$ cat src/rtl/syn_s_info.sv
// Slave-side receiver for the UTC-second info link: deserialises four MSB-first
// bytes from rx_info, publishes the 32-bit second and flags frame/gap/sequence errors.
module syn_s_info #(
  parameter int GAP_BITS = 16
) (
  input  logic        clk_sys,
  input  logic        rst_n,
  input  logic        rx_info,
  input  logic [19:0] tbit_period,
  output logic [31:0] utc_sec,
  output logic        fire_utc,
  output logic        err_frame,
  output logic        err_gap,
  output logic        err_seq
);

  localparam int GW = (GAP_BITS > 1) ? $clog2(GAP_BITS) : 1;
  localparam logic [GW-1:0] GAP_LAST = GW'(GAP_BITS - 1);

  typedef enum logic [2:0] {
    S_IDLE, S_START, S_DATA, S_STOP, S_GAP, S_DONE
  } state_t;

  state_t state, state_nxt;

  logic          sync1, rx_s;
  logic [19:0]   timer;
  logic [19:0]   half;
  logic          expired;
  logic [2:0]    bit_cnt;
  logic [1:0]    byte_cnt;
  logic [7:0]    shreg;
  logic [31:0]   word;
  logic [GW-1:0] gap_cnt;
  logic          have_prev;

  logic ld_half, ld_full, do_shift, store, cnt_inc, cnt_clr;
  logic gap_inc, gap_clr, fire, e_frame, e_gap;

  assign half    = {1'b0, tbit_period[19:1]};
  assign expired = (timer <= 20'd1);

  always_ff @(posedge clk_sys or negedge rst_n) begin
    if (!rst_n) begin
      sync1 <= 1'b1;
      rx_s  <= 1'b1;
    end else begin
      sync1 <= rx_info;
      rx_s  <= sync1;
    end
  end

  always_ff @(posedge clk_sys or negedge rst_n) begin
    if (!rst_n) state <= S_IDLE;
    else        state <= state_nxt;
  end

  // A falling edge in S_GAP is checked before the gap timeout, so the edge wins a tie.
  always_comb begin
    state_nxt = state;
    ld_half   = 1'b0;
    ld_full   = 1'b0;
    do_shift  = 1'b0;
    store     = 1'b0;
    cnt_inc   = 1'b0;
    cnt_clr   = 1'b0;
    gap_inc   = 1'b0;
    gap_clr   = 1'b0;
    fire      = 1'b0;
    e_frame   = 1'b0;
    e_gap     = 1'b0;
    case (state)
      S_IDLE: begin
        if (!rx_s) begin
          ld_half   = 1'b1;
          state_nxt = S_START;
        end
      end
      S_START: begin
        if (expired) begin
          if (!rx_s) begin
            ld_full   = 1'b1;
            state_nxt = S_DATA;
          end else begin
            state_nxt = S_IDLE;
          end
        end
      end
      S_DATA: begin
        if (expired) begin
          do_shift = 1'b1;
          ld_full  = 1'b1;
          if (bit_cnt == 3'd7) state_nxt = S_STOP;
        end
      end
      S_STOP: begin
        if (expired) begin
          if (!rx_s) begin
            e_frame   = 1'b1;
            cnt_clr   = 1'b1;
            state_nxt = S_IDLE;
          end else begin
            store = 1'b1;
            if (byte_cnt == 2'd3) begin
              state_nxt = S_DONE;
            end else begin
              cnt_inc   = 1'b1;
              gap_clr   = 1'b1;
              ld_full   = 1'b1;
              state_nxt = S_GAP;
            end
          end
        end
      end
      S_GAP: begin
        if (!rx_s) begin
          ld_half   = 1'b1;
          state_nxt = S_START;
        end else if (expired) begin
          if (gap_cnt == GAP_LAST) begin
            e_gap     = 1'b1;
            cnt_clr   = 1'b1;
            state_nxt = S_IDLE;
          end else begin
            gap_inc = 1'b1;
            ld_full = 1'b1;
          end
        end
      end
      S_DONE: begin
        fire      = 1'b1;
        cnt_clr   = 1'b1;
        state_nxt = S_IDLE;
      end
      default: state_nxt = S_IDLE;
    endcase
  end

  // Datapath and registered output pulses; utc_sec only moves on a completed frame.
  always_ff @(posedge clk_sys or negedge rst_n) begin
    if (!rst_n) begin
      timer     <= '0;
      bit_cnt   <= '0;
      byte_cnt  <= '0;
      shreg     <= '0;
      word      <= '0;
      gap_cnt   <= '0;
      utc_sec   <= '0;
      fire_utc  <= 1'b0;
      err_frame <= 1'b0;
      err_gap   <= 1'b0;
      err_seq   <= 1'b0;
      have_prev <= 1'b0;
    end else begin
      fire_utc  <= fire;
      err_frame <= e_frame;
      err_gap   <= e_gap;
      err_seq   <= fire && have_prev && (word != utc_sec + 32'd1);

      if (ld_half)            timer <= half;
      else if (ld_full)       timer <= tbit_period;
      else if (timer != '0)   timer <= timer - 20'd1;

      if (ld_half) begin
        bit_cnt <= '0;
      end else if (do_shift) begin
        shreg   <= {shreg[6:0], rx_s};
        bit_cnt <= bit_cnt + 3'd1;
      end

      if (store) word <= {word[23:0], shreg};

      if (cnt_clr)      byte_cnt <= '0;
      else if (cnt_inc) byte_cnt <= byte_cnt + 2'd1;

      if (gap_clr)      gap_cnt <= '0;
      else if (gap_inc) gap_cnt <= gap_cnt + GW'(1);

      if (fire) begin
        utc_sec   <= word;
        have_prev <= 1'b1;
      end
    end
  end

endmodule

$ cat config.mk
export PLATFORM = asap7
export DESIGN_NAME = syn_s_info
export DESIGN_NICKNAME = d
export VERILOG_FILES = /design/src/rtl/syn_s_info.sv
export SDC_FILE = /design/constraint.sdc
export NUM_CORES = 1
export LEC_CHECK = 0
export BUFFER_PORTS_ARGS = -buffer_cell BUFx2_ASAP7_75t_R
export CAP_MARGIN = 15
export CORE_MARGIN = 1
export CORE_UTILIZATION = 55
export CORNER = BC
export CTS_BUF_LIST = BUFx16f_ASAP7_75t_R
export DETAILED_ROUTE_END_ITERATION = 6
export GPL_TIMING_DRIVEN = 0
export HOLD_SLACK_MARGIN = 6.0
export PLACE_DENSITY = 0.79
export SYNTH_ARGS = -nofsm -noshare
export SYNTH_HDL_FRONTEND = slang
export SYNTH_SLANG_ARGS = --single-unit
$ cat constraint.sdc
# times in ps, capacitances in fF
create_clock -name clk_sys -period 255 [get_ports clk_sys]
set_clock_uncertainty 5 [all_clocks]
set_input_delay 12.75 -clock clk_sys [delete_from_list [all_inputs] [get_ports clk_sys]]
set_output_delay 12.75 -clock clk_sys [all_outputs]
set_load 1 [all_outputs]
==> summary.txt, run 1 <==
Power
  • Logic gate share of total power: 51.0%
  • Leak pwr: 67.6 nW
  • Power per Cell Area: 26700 nW/um^2
  • Clk pwr share: 18.8%
  • Sequential Power Share: 30.2%
  • Switching Fraction: 35.3%
  • Switching power: 0.00113 W
  • Worst vdd ir: 8710 uV
  • Internal power: 0.00208 W
  • Total power: 0.00321 W

Synth
  • Mapped Avg Cell Area: 0.148 um^2
  • Post-Syn Instances: 652
  • Post-synthesis async set-or-reset flop share: 100%
  • Dominant cells by area after synthesis: DFFASRHQNx1, XNOR2x2, AND2x2
  • Cell Area, Synth: 96.2 um^2
  • Area leader, netlist: DFFASRHQNx1
  • Yosys top cell area share: 43.7%
  • Synth Register Bits: 111
  • Syn. warnings: 1
  • Netlist cell types: 32
  • Main synth FF type: DFFASRHQNx1
  • Post-synthesis sequential area ratio: 43.7%

Setup path
  • R2R depth: 8
  • FF-to-FF End: err_seq$_DFF_PN0_
  • WP buf/inv: 1
  • Critical path peak fanout: 6
  • Slowest CP cell: DFFASRHQNx1
  • Crit path DAT: 281 ps
  • Critical Path Start Type: flop
  • CP Data Required Time: 281 ps
  • CP top delay family: simple AND/OR/NAND/NOR gates
  • R2R Setup Slk: -0.1 ps
  • Crit end category: flop
  • Max incr delay on CP: 45 ps
  • Critical R2R Launch: utc_sec[8]$_DFFE_PN0P_
  • Worst Setup Path Type: reg2reg
  • Worst-path cell chain: OR4x2 -> OR3x2 -> BUFx6f -> OR5x1 -> XNOR2x2 -> AND4x1 -> AND5x1 -> AOI211x1

Timing
  • RSZ-0062 raised after global routing: true
  • Minimum clock period: 255 ps
  • Finish-stage setup viols: 1
  • Sum Neg Setup Slack: -0.129 ps
  • Worst slew margin: 71.8%
  • F_max: 3920 MHz
  • Slew @ Worst Pin: 90.4 ps
  • Count of pins over their slew limit: 0
  • Fin worst setup slack: -0.129 ps
  • Final Hold Vio Count: 0
  • Fin crit share: 100%

Run status
  • Failing checks: setup timing
  • Outcome: finished, violations left

Global route
  • Total GRT Usage: 10.6%
  • Largest net degree at the start of global routing: 45
  • Vias in the first global route: 6578
  • GRT overflow: 0
  • First-pass GRT wire length: 3190 um

Clock network
  • Clock Path Buffers: 2
  • CTS tree: done
  • Worst-Skew Late Latency: 42 ps
  • Worst-path clk slew: 12 ps
  • H-tree Lvls: 3
  • CTS Root Cell: BUFx16f
  • Num Clock Sinks: 111
  • TritonCTS Buffers: 9

Place
  • Post-DP Area: 109 um^2
  • Pre-CTS setup slack: -19.2 ps
  • Final HPWL DP: 1450 um
  • Placed cells: 918
  • GPL Wtd Cong: 0.591
  • Port buffer count: 58

Worst hold path
  • WHS Path Cells: 4
  • Worst Hold End: timer[2]$_DFFE_PN0P_
  • HP Start: tbit_period[2]
  • HP Class: in2reg

Final layout
  • Final nets: 950
  • Final Instance Area: 120 um^2
  • Commonest non-fill, non-tap cell in the layout: BUFx2
  • Fin cells: 1028
  • Diodes inserted: 0
  • Fraction of layout cells with a size suffix above 1: 44.7%
  • P&R area growth vs syn: 24.8%
  • Commonest cells after routing, fill and taps aside: BUFx2, DFFASRHQNx1, TIEHIx1

Drt
  • DR vias: 7115
  • DRT Pass-1 Iters: 4
  • Iter 0 DRT Violations: 119
  • Routed WL per cell: 1.95 um
  • Routed wire length: 2000 um
  • Post-DRT Antenna Nets: 0
  • DRC: 0
  • DR vias/cell: 6.92

Floorplan
  • Full die area: 232 um^2
  • Core ar.: 171 um^2
  • DIE WIDTH: 15.2 um
  • Initial Util: 56.4%
  • # rows: 48
  • Io pins: 59
  • DIE HEIGHT: 15.2 um

Job
  • Max-Cap Viols: 0
==> timing repair <==
item / CTS / global route
pin swaps: 8 / 18
gates cloned: 1 / 0
setup buffers: 32 / 13
hold buffers: 50 / 0
resized for setup: 4 / 7
hold endpoints to repair: 49 / 0
endpoints found under the setup margin: 22 / 19
==> power groups by stage <==
stage          clock network, W  logic, W  registers, W
2_1_floorplan                 0   0.00120      0.000983
3_3_place_gp                  0   0.00141       0.00102
3_5_place_dp                  0   0.00143       0.00102
4_1_cts                0.000608   0.00160      0.000966
5_1_grt                0.000626   0.00169      0.000979
6_report               0.000604   0.00163      0.000968
==> kinds of logic after synthesis <==
| logic type | Yosys count | synth area share, % |
|---|---|---|
| xor gates and xnor gates | 64 | 10.7 |
| other | 1 | 0.0454 |
| DFF | 111 | 43.7 |
| AOI/OAI and AO/OA | 150 | 17.2 |
| buffers and inverters | 80 | 4.73 |
| and+or+nand+nor | 246 | 23.7 |
==> metrics by stage <==
stage / utilization [%] / hold WS, ps
after CTS: 69.6 / 6.05
after global placement: 63.3 / 8.83
final: 70.3 / 4.93
after floorplan: - / -18.0
after global routing: 70.3 / 6.41
after detailed placement: 63.7 / 9.00
==> tightest hold or removal path, stage by stage <==
cell    delay [ps]
BUFx2           10
BUFx2           13
AO21x1          14
AO32x1          14
==> cell type report <==
cell class / instances / area, um^2
Fill cell: 793 / 50.7
Tap cell: 96 / 2.80
Clock buffer: 9 / 2.89
Buffer: 25 / 2.14
Sequential cell: 111 / 42.1
Clock inverter: 7 / 0.598
Multi-Input combinational cell: 460 / 49.8
Inverter: 53 / 2.32
Tie cell: 111 / 4.86
Timing Repair Buffer: 156 / 12.6
==> worst max-delay path by stage <==
stage | slack [ps] | from | to | depth (start not counted)
floorplan | 0.1 | utc_sec[8]$_DFFE_PN0P_ | err_seq$_DFF_PN0_ | 8
global placement | -19 | rx_s$_DFF_PN1_ | timer[8]$_DFFE_PN0P_ | 8
detailed placement | -19 | rx_s$_DFF_PN1_ | timer[8]$_DFFE_PN0P_ | 8
CTS | 0.2 | utc_sec[15]$_DFFE_PN0P_ | err_seq$_DFF_PN0_ | 7
global route | -3 | utc_sec[10]$_DFFE_PN0P_ | err_seq$_DFF_PN0_ | 8
finish | -0.1 | utc_sec[8]$_DFFE_PN0P_ | err_seq$_DFF_PN0_ | 8
==> flip-flops by register name, summed over array words and instances, names as in the netlist, 2 cells and up <==
name,count
utc_sec,32
word,32
timer,20
gap_cnt,4
shreg,8
bit_cnt,3
state,3
byte_cnt,2
==> cells in the mapped netlist, types with 2 or more instances <==
cell type    count
BUFx2           21
AO32x1          12
NAND2x1         57
OR4x1           17
AO21x1          18
OR5x1            7
OR2x2           16
XOR2x2          10
INVx1           53
AOI21x1         37
BUFx6f           3
NOR2x1          14
OR3x1           24
XNOR2x2         54
BUFx3            3
AND4x1          15
AND5x1           5
AND3x1          17
OA211x2         14
OA21x2          51
DFFASRHQNx1    111
AOI211x1         4
NAND3x1          3
OR3x2            3
OAI21x1         11
NOR3x1           2
AND2x2          65
==> metal layers <==
layer / GRT usage (%) / wire, um / up-vias
M2: 21.9 / 656 / 3947
M4: 2.46 / 180 / 44
M5: 2.11 / 34 / 2
M6: 0 / 0 / 2
M3: 24.5 / 1130 / 455
M1: - / - / 2665
M7: 0 / 0 / -
(Power assumes the default switching activity.)
==> run 2: changes to the inputs <==
--- a/config.mk
+++ b/config.mk
@@ -8,13 +8,13 @@
 export BUFFER_PORTS_ARGS = -buffer_cell BUFx2_ASAP7_75t_R
 export CAP_MARGIN = 15
 export CORE_MARGIN = 1
-export CORE_UTILIZATION = 55
+export CORE_UTILIZATION = 49
 export CORNER = BC
 export CTS_BUF_LIST = BUFx16f_ASAP7_75t_R
 export DETAILED_ROUTE_END_ITERATION = 6
 export GPL_TIMING_DRIVEN = 0
 export HOLD_SLACK_MARGIN = 6.0
-export PLACE_DENSITY = 0.79
+export PLACE_DENSITY = 0.72
 export SYNTH_ARGS = -nofsm -noshare
 export SYNTH_HDL_FRONTEND = slang
 export SYNTH_SLANG_ARGS = --single-unit
==> summary.txt, run 2 (synthesis results as in run 1) <==
Final layout
  • Final nets: 955 (+0.53%)
  • Commonest non-fill, non-tap cell in the layout: BUFx2
  • Multi-input logic area: 49.9 um^2 (+0.18%)
  • Layout fillers: 965 (+22%)
  • Reg area: 42.1 um^2 (unchanged)
  • Final Instance Area: 121 um^2 (+0.80%)
  • Commonest cells after routing, fill and taps aside: BUFx2, DFFASRHQNx1, TIEHIx1
  • Biggest regs: utc_sec: 32 flops, word: 32 flops, timer: 20 flops
  • Post-layout util: 62.8% (-7.5 points)
  • Diodes inserted: 0 (unchanged)
  • P&R area growth vs syn: 25.8%
  • Fraction of layout cells with a size suffix above 1: 44.9% (+0.19 points)

Job
  • Max-Cap Viols: 0 (unchanged)

Floorplan
  • Full die area: 256 um^2 (+11%)
  • # rows: 51 (+6.3%)
  • DIE HEIGHT: 16.0 um (+5.2%)
  • Io pins: 59 (unchanged)
  • Core ar.: 193 um^2 (+13%)
  • DIE WIDTH: 16.0 um (+5.2%)
  • Initial Util: 50.0% (-6.4 points)

Global route
  • Largest net degree at the start of global routing: 47 (+4.4%)
  • GRT overflow: 0 (unchanged)
  • First-pass GRT wire length: 3200 um (+0.28%)
  • Total GRT Usage: 9.37% (-1.2 points)
  • Vias in the first global route: 6688 (+1.7%)

Timing
  • Slew @ Worst Pin: 96.0 ps (+5.66 ps)
  • RSZ-0062 raised after global routing: true
  • F_max: 3840 MHz (-2.2%)
  • Final Hold Vio Count: 0 (unchanged)
  • Count of pins over their slew limit: 0 (unchanged)
  • Finish-stage setup viols: 1 (unchanged)
  • Fin worst setup slack: -5.75 ps (-5.62 ps)
  • Minimum clock period: 261 ps (+5.62 ps)
  • Worst slew margin: 70.0% (-1.8 points)
  • Fin crit share: 102% (+2.2 points)

Drt
  • Routed wire length: 1990 um (-0.45%)
  • DRT Pass-1 Iters: 5 (+1)
  • DR vias/cell: 6.91 (-0.15%)
  • DR vias: 7180 (+0.91%)
  • Iter 0 DRT Violations: 113 (-5.0%)
  • Routed WL per cell: 1.92 um (-1.5%)
  • Post-DRT Antenna Nets: 0 (unchanged)
  • DRC: 0 (unchanged)

Worst hold path
  • HP Class: in2reg
  • Worst Hold End: timer[13]$_DFFE_PN0P_
  • HP Start: tbit_period[13]
  • WHS Path Cells: 4 (unchanged)

Setup path
  • Crit path DAT: 286 ps (+5 ps)
  • Critical Path Start Type: flop
  • FF-to-FF End: err_seq$_DFF_PN0_
  • Critical path startpoint: utc_sec[4]$_DFFE_PN0P_
  • R2R depth: 9 (+1)
  • Crit end category: flop
  • CP Data Required Time: 280 ps (about the same)
  • R2R Setup Slk: -6 ps (-6 ps)
  • Critical path peak fanout: 5 (-1)
  • Worst Setup Path Type: reg2reg
  • Critical R2R Launch: utc_sec[4]$_DFFE_PN0P_

Clock network
  • Num Clock Sinks: 111 (unchanged)
  • Worst-path clk slew: 11 ps (about the same)
  • Worst-Skew Late Latency: 39 ps (-3 ps)
  • Clock Path Buffers: 2 (unchanged)
  • CTS tree: done
  • CTS Root Cell: BUFx16f
  • H-tree Lvls: 3 (unchanged)
  • TritonCTS Buffers: 9 (unchanged)

Place
  • GPL Wtd Cong: 0.604 (+2.3%)
  • Final HPWL DP: 1440 um (-0.20%)
  • Port buffer count: 58 (unchanged)
  • Post-DP Area: 109 um^2 (+0.16%)

Power
  • Worst vdd ir: 6870 uV (-21%)
  • Leak pwr: 68.4 nW (+1.2%)
  • Power per Cell Area: 26500 nW/um^2 (-0.72%)

Run status
  • Outcome: finished, violations left
  • Failing checks: setup timing
==> run 2: layout make-up <==
cell class                      instances  share of cell area (%)
Clock buffer                            9                    2.39
Timing Repair Buffer                  159                    10.7
Tap cell                              102                    2.46
Sequential cell                       111                    34.8
Inverter                               53                    1.92
Clock inverter                          7                   0.663
Tie cell                              111                    4.01
Multi-Input combinational cell        461                    41.2
Buffer                                 26                    1.84
==> run 2: routing by layer <==
metal	track usage, %	routed length, um
M2	20.3	706
M3	21.3	1090
M4	1.53	158
M5	2.12	36
M6	0	0
M7	0	0
==> run 2: worst max path at each step <==
stage | depth (start not counted) | endpoint | slack, ps
floorplan | 8 | err_seq$_DFF_PN0_ | 0.1
global placement | 8 | timer[12]$_DFFE_PN0P_ | -22
detailed placement | 8 | timer[12]$_DFFE_PN0P_ | -22
CTS | 9 | err_seq$_DFF_PN0_ | -6
global route | 9 | err_seq$_DFF_PN0_ | -6
finish | 9 | err_seq$_DFF_PN0_ | -6
==> run 2: critical path: stages (launching register included) <==
cell and delay, ps:
DFFASRHQNx1 42, BUFx6f 17, OR3x2 26, BUFx3 16
OR3x1 22, XNOR2x2 21, AND5x1 30, AND4x1 25
AND5x1 30, AOI211x1 18
==> run 2: repair_timing <==
item                       CTS  global route
setup endpoints to repair   21            19
hold buffers                50             2
resized for setup            5             3
pin swaps                   12            16
setup buffers               28            18
gates cloned                 1             1
hold endpoints to repair    47             2
==> run 2: where the power goes <==
| group | switching, W | total (W) | internal [W] | leakage, nW |
|---|---|---|---|---|
| registers | 0.000189 | 0.000966 | 0.000778 | 12.1 |
| clock network | 0.000269 | 0.000606 | 0.000337 | 3.36 |
| logic | 0.000669 | 0.00164 | 0.000967 | 53.0 |
==> run 2: stage by stage <==
| stage | TNS (ps) | cells | worst slack (ps) | hold slack (ps) | total power (W) |
|---|---|---|---|---|---|
| 3_3_place_gp | -270 | 922 | -21.9 | 8.82 | 0.00243 |
| 4_1_cts | -6.44 | 1018 | -6.44 | 6.10 | 0.00315 |
| 6_report | -5.75 | 1039 | -5.75 | 8.59 | 0.00321 |
| 5_1_grt | -7.56 | 1039 | -6.44 | 6.21 | 0.00331 |
| 2_1_floorplan | 0 | 762 | 0.116 | -18.0 | 0.00218 |
| 3_5_place_dp | -272 | 924 | -21.8 | 8.86 | 0.00245 |
==> run 3: changes to the inputs <==
--- a/config.mk
+++ b/config.mk
@@ -15,6 +15,7 @@
 export GPL_TIMING_DRIVEN = 0
 export HOLD_SLACK_MARGIN = 6.0
 export PLACE_DENSITY = 0.72
+export SLEW_MARGIN = 15
 export SYNTH_ARGS = -nofsm -noshare
 export SYNTH_HDL_FRONTEND = slang
 export SYNTH_SLANG_ARGS = --single-unit
==> constraint.sdc (replaced) <==
# times in ps, capacitances in fF
create_clock -name clk_sys -period 255 [get_ports clk_sys]
set_clock_uncertainty 5 [all_clocks]
set_input_delay 51 -clock clk_sys [delete_from_list [all_inputs] [get_ports clk_sys]]
set_output_delay 51 -clock clk_sys [all_outputs]
set_load 1 [all_outputs]
==> summary.txt, run 3 (synthesis results as in run 1) <==
Worst hold path
  • HP Class: in2async

Floorplan
  • Io pins: 59 (unchanged)
  • Initial Util: 50.0% (unchanged)
  • DIE HEIGHT: 16.0 um (unchanged)
  • Full die area: 256 um^2 (unchanged)
  • DIE WIDTH: 16.0 um (unchanged)
  • Core ar.: 193 um^2 (unchanged)
  • # rows: 51 (unchanged)

Place
  • GPL Wtd Cong: 0.604 (unchanged)
  • Pre-CTS setup slack: -21.8 ps (unchanged)
  • Final HPWL DP: 1440 um (unchanged)
  • Port buffer count: 58 (unchanged)

Setup path
  • Critical Path Start Type: flop
  • R2R depth: 8 (-1)
  • Critical R2R Launch: utc_sec[11]$_DFFE_PN0P_
  • R2R Setup Slk: -5 ps (about the same)
  • CP Data Required Time: 280 ps (about the same)
  • Critical path peak fanout: 6 (+1)
  • FF-to-FF End: err_seq$_DFF_PN0_
  • Worst Setup Path Type: reg2reg
  • Crit path DAT: 285 ps (about the same)
  • Crit end category: flop

Power
  • Switching power: 0.00112 W (-0.72%)
  • Worst vdd ir: 6800 uV (-1.0%)
  • Leak pwr: 66.1 nW (-3.3%)
  • Sequential Power Share: 30.3% (+0.2 points)
  • Internal power: 0.00207 W (-0.46%)
  • Power per Cell Area: 27200 nW/um^2 (+2.6%)
  • Switching Fraction: 35.0% (-0.061 points)
  • Clk pwr share: 19.0% (about the same)
  • Logic gate share of total power: 50.7% (-0.3 points)
  • Total power: 0.00319 W (-0.55%)

Clock network
  • TritonCTS Buffers: 9 (unchanged)
  • Clock Path Buffers: 2 (unchanged)
  • H-tree Lvls: 3 (unchanged)
  • Worst-Skew Late Latency: 39 ps (about the same)
  • CTS tree: done
  • CTS Root Cell: BUFx16f
  • Num Clock Sinks: 111 (unchanged)
  • Worst-path clk slew: 11 ps (about the same)

Global route
  • Total GRT Usage: 9.13% (-0.24 points)
  • Largest net degree at the start of global routing: 47 (unchanged)
  • First-pass GRT wire length: 3100 um (-2.9%)
  • Vias in the first global route: 6447 (-3.6%)
  • GRT overflow: 0 (unchanged)

Drt
  • Routed wire length: 1920 um (-3.5%)
  • Routed WL per cell: 1.95 um (+1.5%)
  • DRC: 0 (unchanged)
  • DR vias: 6896 (-4.0%)
  • DRT Pass-1 Iters: 4 (-1)
  • Iter 0 DRT Violations: 119 (+5.3%)
  • Post-DRT Antenna Nets: 0 (unchanged)
  • DR vias/cell: 6.98 (+1.0%)

Final layout
  • Fraction of layout cells with a size suffix above 1: 41.8% (-3.2 points)
  • Post-layout util: 60.9% (-1.9 points)
  • P&R area growth vs syn: 21.9%
  • Final nets: 904 (-5.3%)
  • Commonest cells after routing, fill and taps aside: DFFASRHQNx1, TIEHIx1, BUFx2
  • Layout fillers: 981 (+1.7%)
  • Biggest regs: utc_sec: 32 flops, word: 32 flops, timer: 20 flops
  • Diodes inserted: 0 (unchanged)

Job
  • Max-Cap Viols: 0 (unchanged)

Timing
  • Fin crit share: 102% (-0.47 points)
  • Slew @ Worst Pin: 83.5 ps (-12.5 ps)
  • WHS: 12.1 ps (+3.52 ps)
  • Worst slew margin: 73.9% (+3.9 points)
  • Fin worst setup slack: -4.54 ps (+1.21 ps)
  • Final Hold Vio Count: 0 (unchanged)
  • RSZ-0062 raised after global routing: true
  • F_max: 3850 MHz (+0.47%)
  • Minimum clock period: 260 ps (-1.21 ps)
  • Sum Neg Setup Slack: -4.54 ps (+1.21 ps)
  • Finish-stage setup viols: 1 (unchanged)
  • Count of pins over their slew limit: 0 (unchanged)

Run status
  • Failing checks: setup timing
  • Outcome: finished, violations left
-- run 3: cell types whose count changed in the layout (fill, tap and decap cells not counted) --
cell,change
BUFx2,-51
BUFx3,+1
OA21x2,-1
-- run 3: repair_timing --
action,CTS,global route
resized for setup,5,3
gates cloned,1,0
setup buffers,28,19
hold buffers,1,0
hold endpoints to repair,1,0
setup endpoints to repair,21,20
pin swaps,12,16
-- run 3: critical path: stages, from the launching register on --
cell and delay [ps]:
DFFASRHQNx1 44, OR4x2 36, OR3x2 28, BUFx6f 16, OR4x1 32, XNOR2x2 24, AND3x1 16, AND5x1 30
AOI211x1 18
-- run 3: worst max-delay path by stage --
stage	from	to	slack (ps)	cells past startpoint
after global placement	rx_s$_DFF_PN1_	timer[12]$_DFFE_PN0P_	-22	8
after global routing	utc_sec[11]$_DFFE_PN0P_	err_seq$_DFF_PN0_	-6	9
after detailed placement	rx_s$_DFF_PN1_	timer[12]$_DFFE_PN0P_	-22	8
after CTS	utc_sec[10]$_DFFE_PN0P_	err_seq$_DFF_PN0_	-6	9
after floorplan	utc_sec[8]$_DFFE_PN0P_	err_seq$_DFF_PN0_	0.1	8
final	utc_sec[11]$_DFFE_PN0P_	err_seq$_DFF_PN0_	-5	8
-- run 3: area by class of cell --
| class | instances | area [um^2] | share of cell area [%] |
|---|---|---|---|
| inverter | 53 | 2.32 | 1.98 |
| multi-input combinational | 460 | 49.8 | 42.4 |
| tie | 111 | 4.86 | 4.14 |
| timing repair buffer | 109 | 9.37 | 7.99 |
| buffer | 26 | 2.23 | 1.90 |
| sequential | 111 | 42.1 | 35.9 |
| tap | 102 | 2.97 | 2.54 |
| clock inverter | 7 | 0.802 | 0.684 |
| clock buffer | 9 | 2.89 | 2.46 |
-- run 3: stage by stage --
step / cell area, um^2 / cells
global route: 117 / 988
CTS: 115 / 969
detailed placement: 109 / 924
floorplan: 101 / 762
finish: 117 / 988
global placement: 108 / 922
-- run 3: per-layer routing --
layer,track usage (%),up-vias,routed length [um]
M7,0,-,0
M6,0,0,0
M5,2.09,0,39
M4,1.74,50,150
M3,20.4,405,1030
M2,19.9,3868,700
M1,-,2573,-
-- run 3: power by group through the flow --
stage               Sequential (W)  Clock [W]  Combinational (W)
finish                    0.000966   0.000607            0.00162
global route              0.000977   0.000629            0.00168
CTS                       0.000967   0.000612            0.00156
detailed placement         0.00102          0            0.00143
global placement           0.00102          0            0.00141
floorplan                 0.000983          0            0.00120
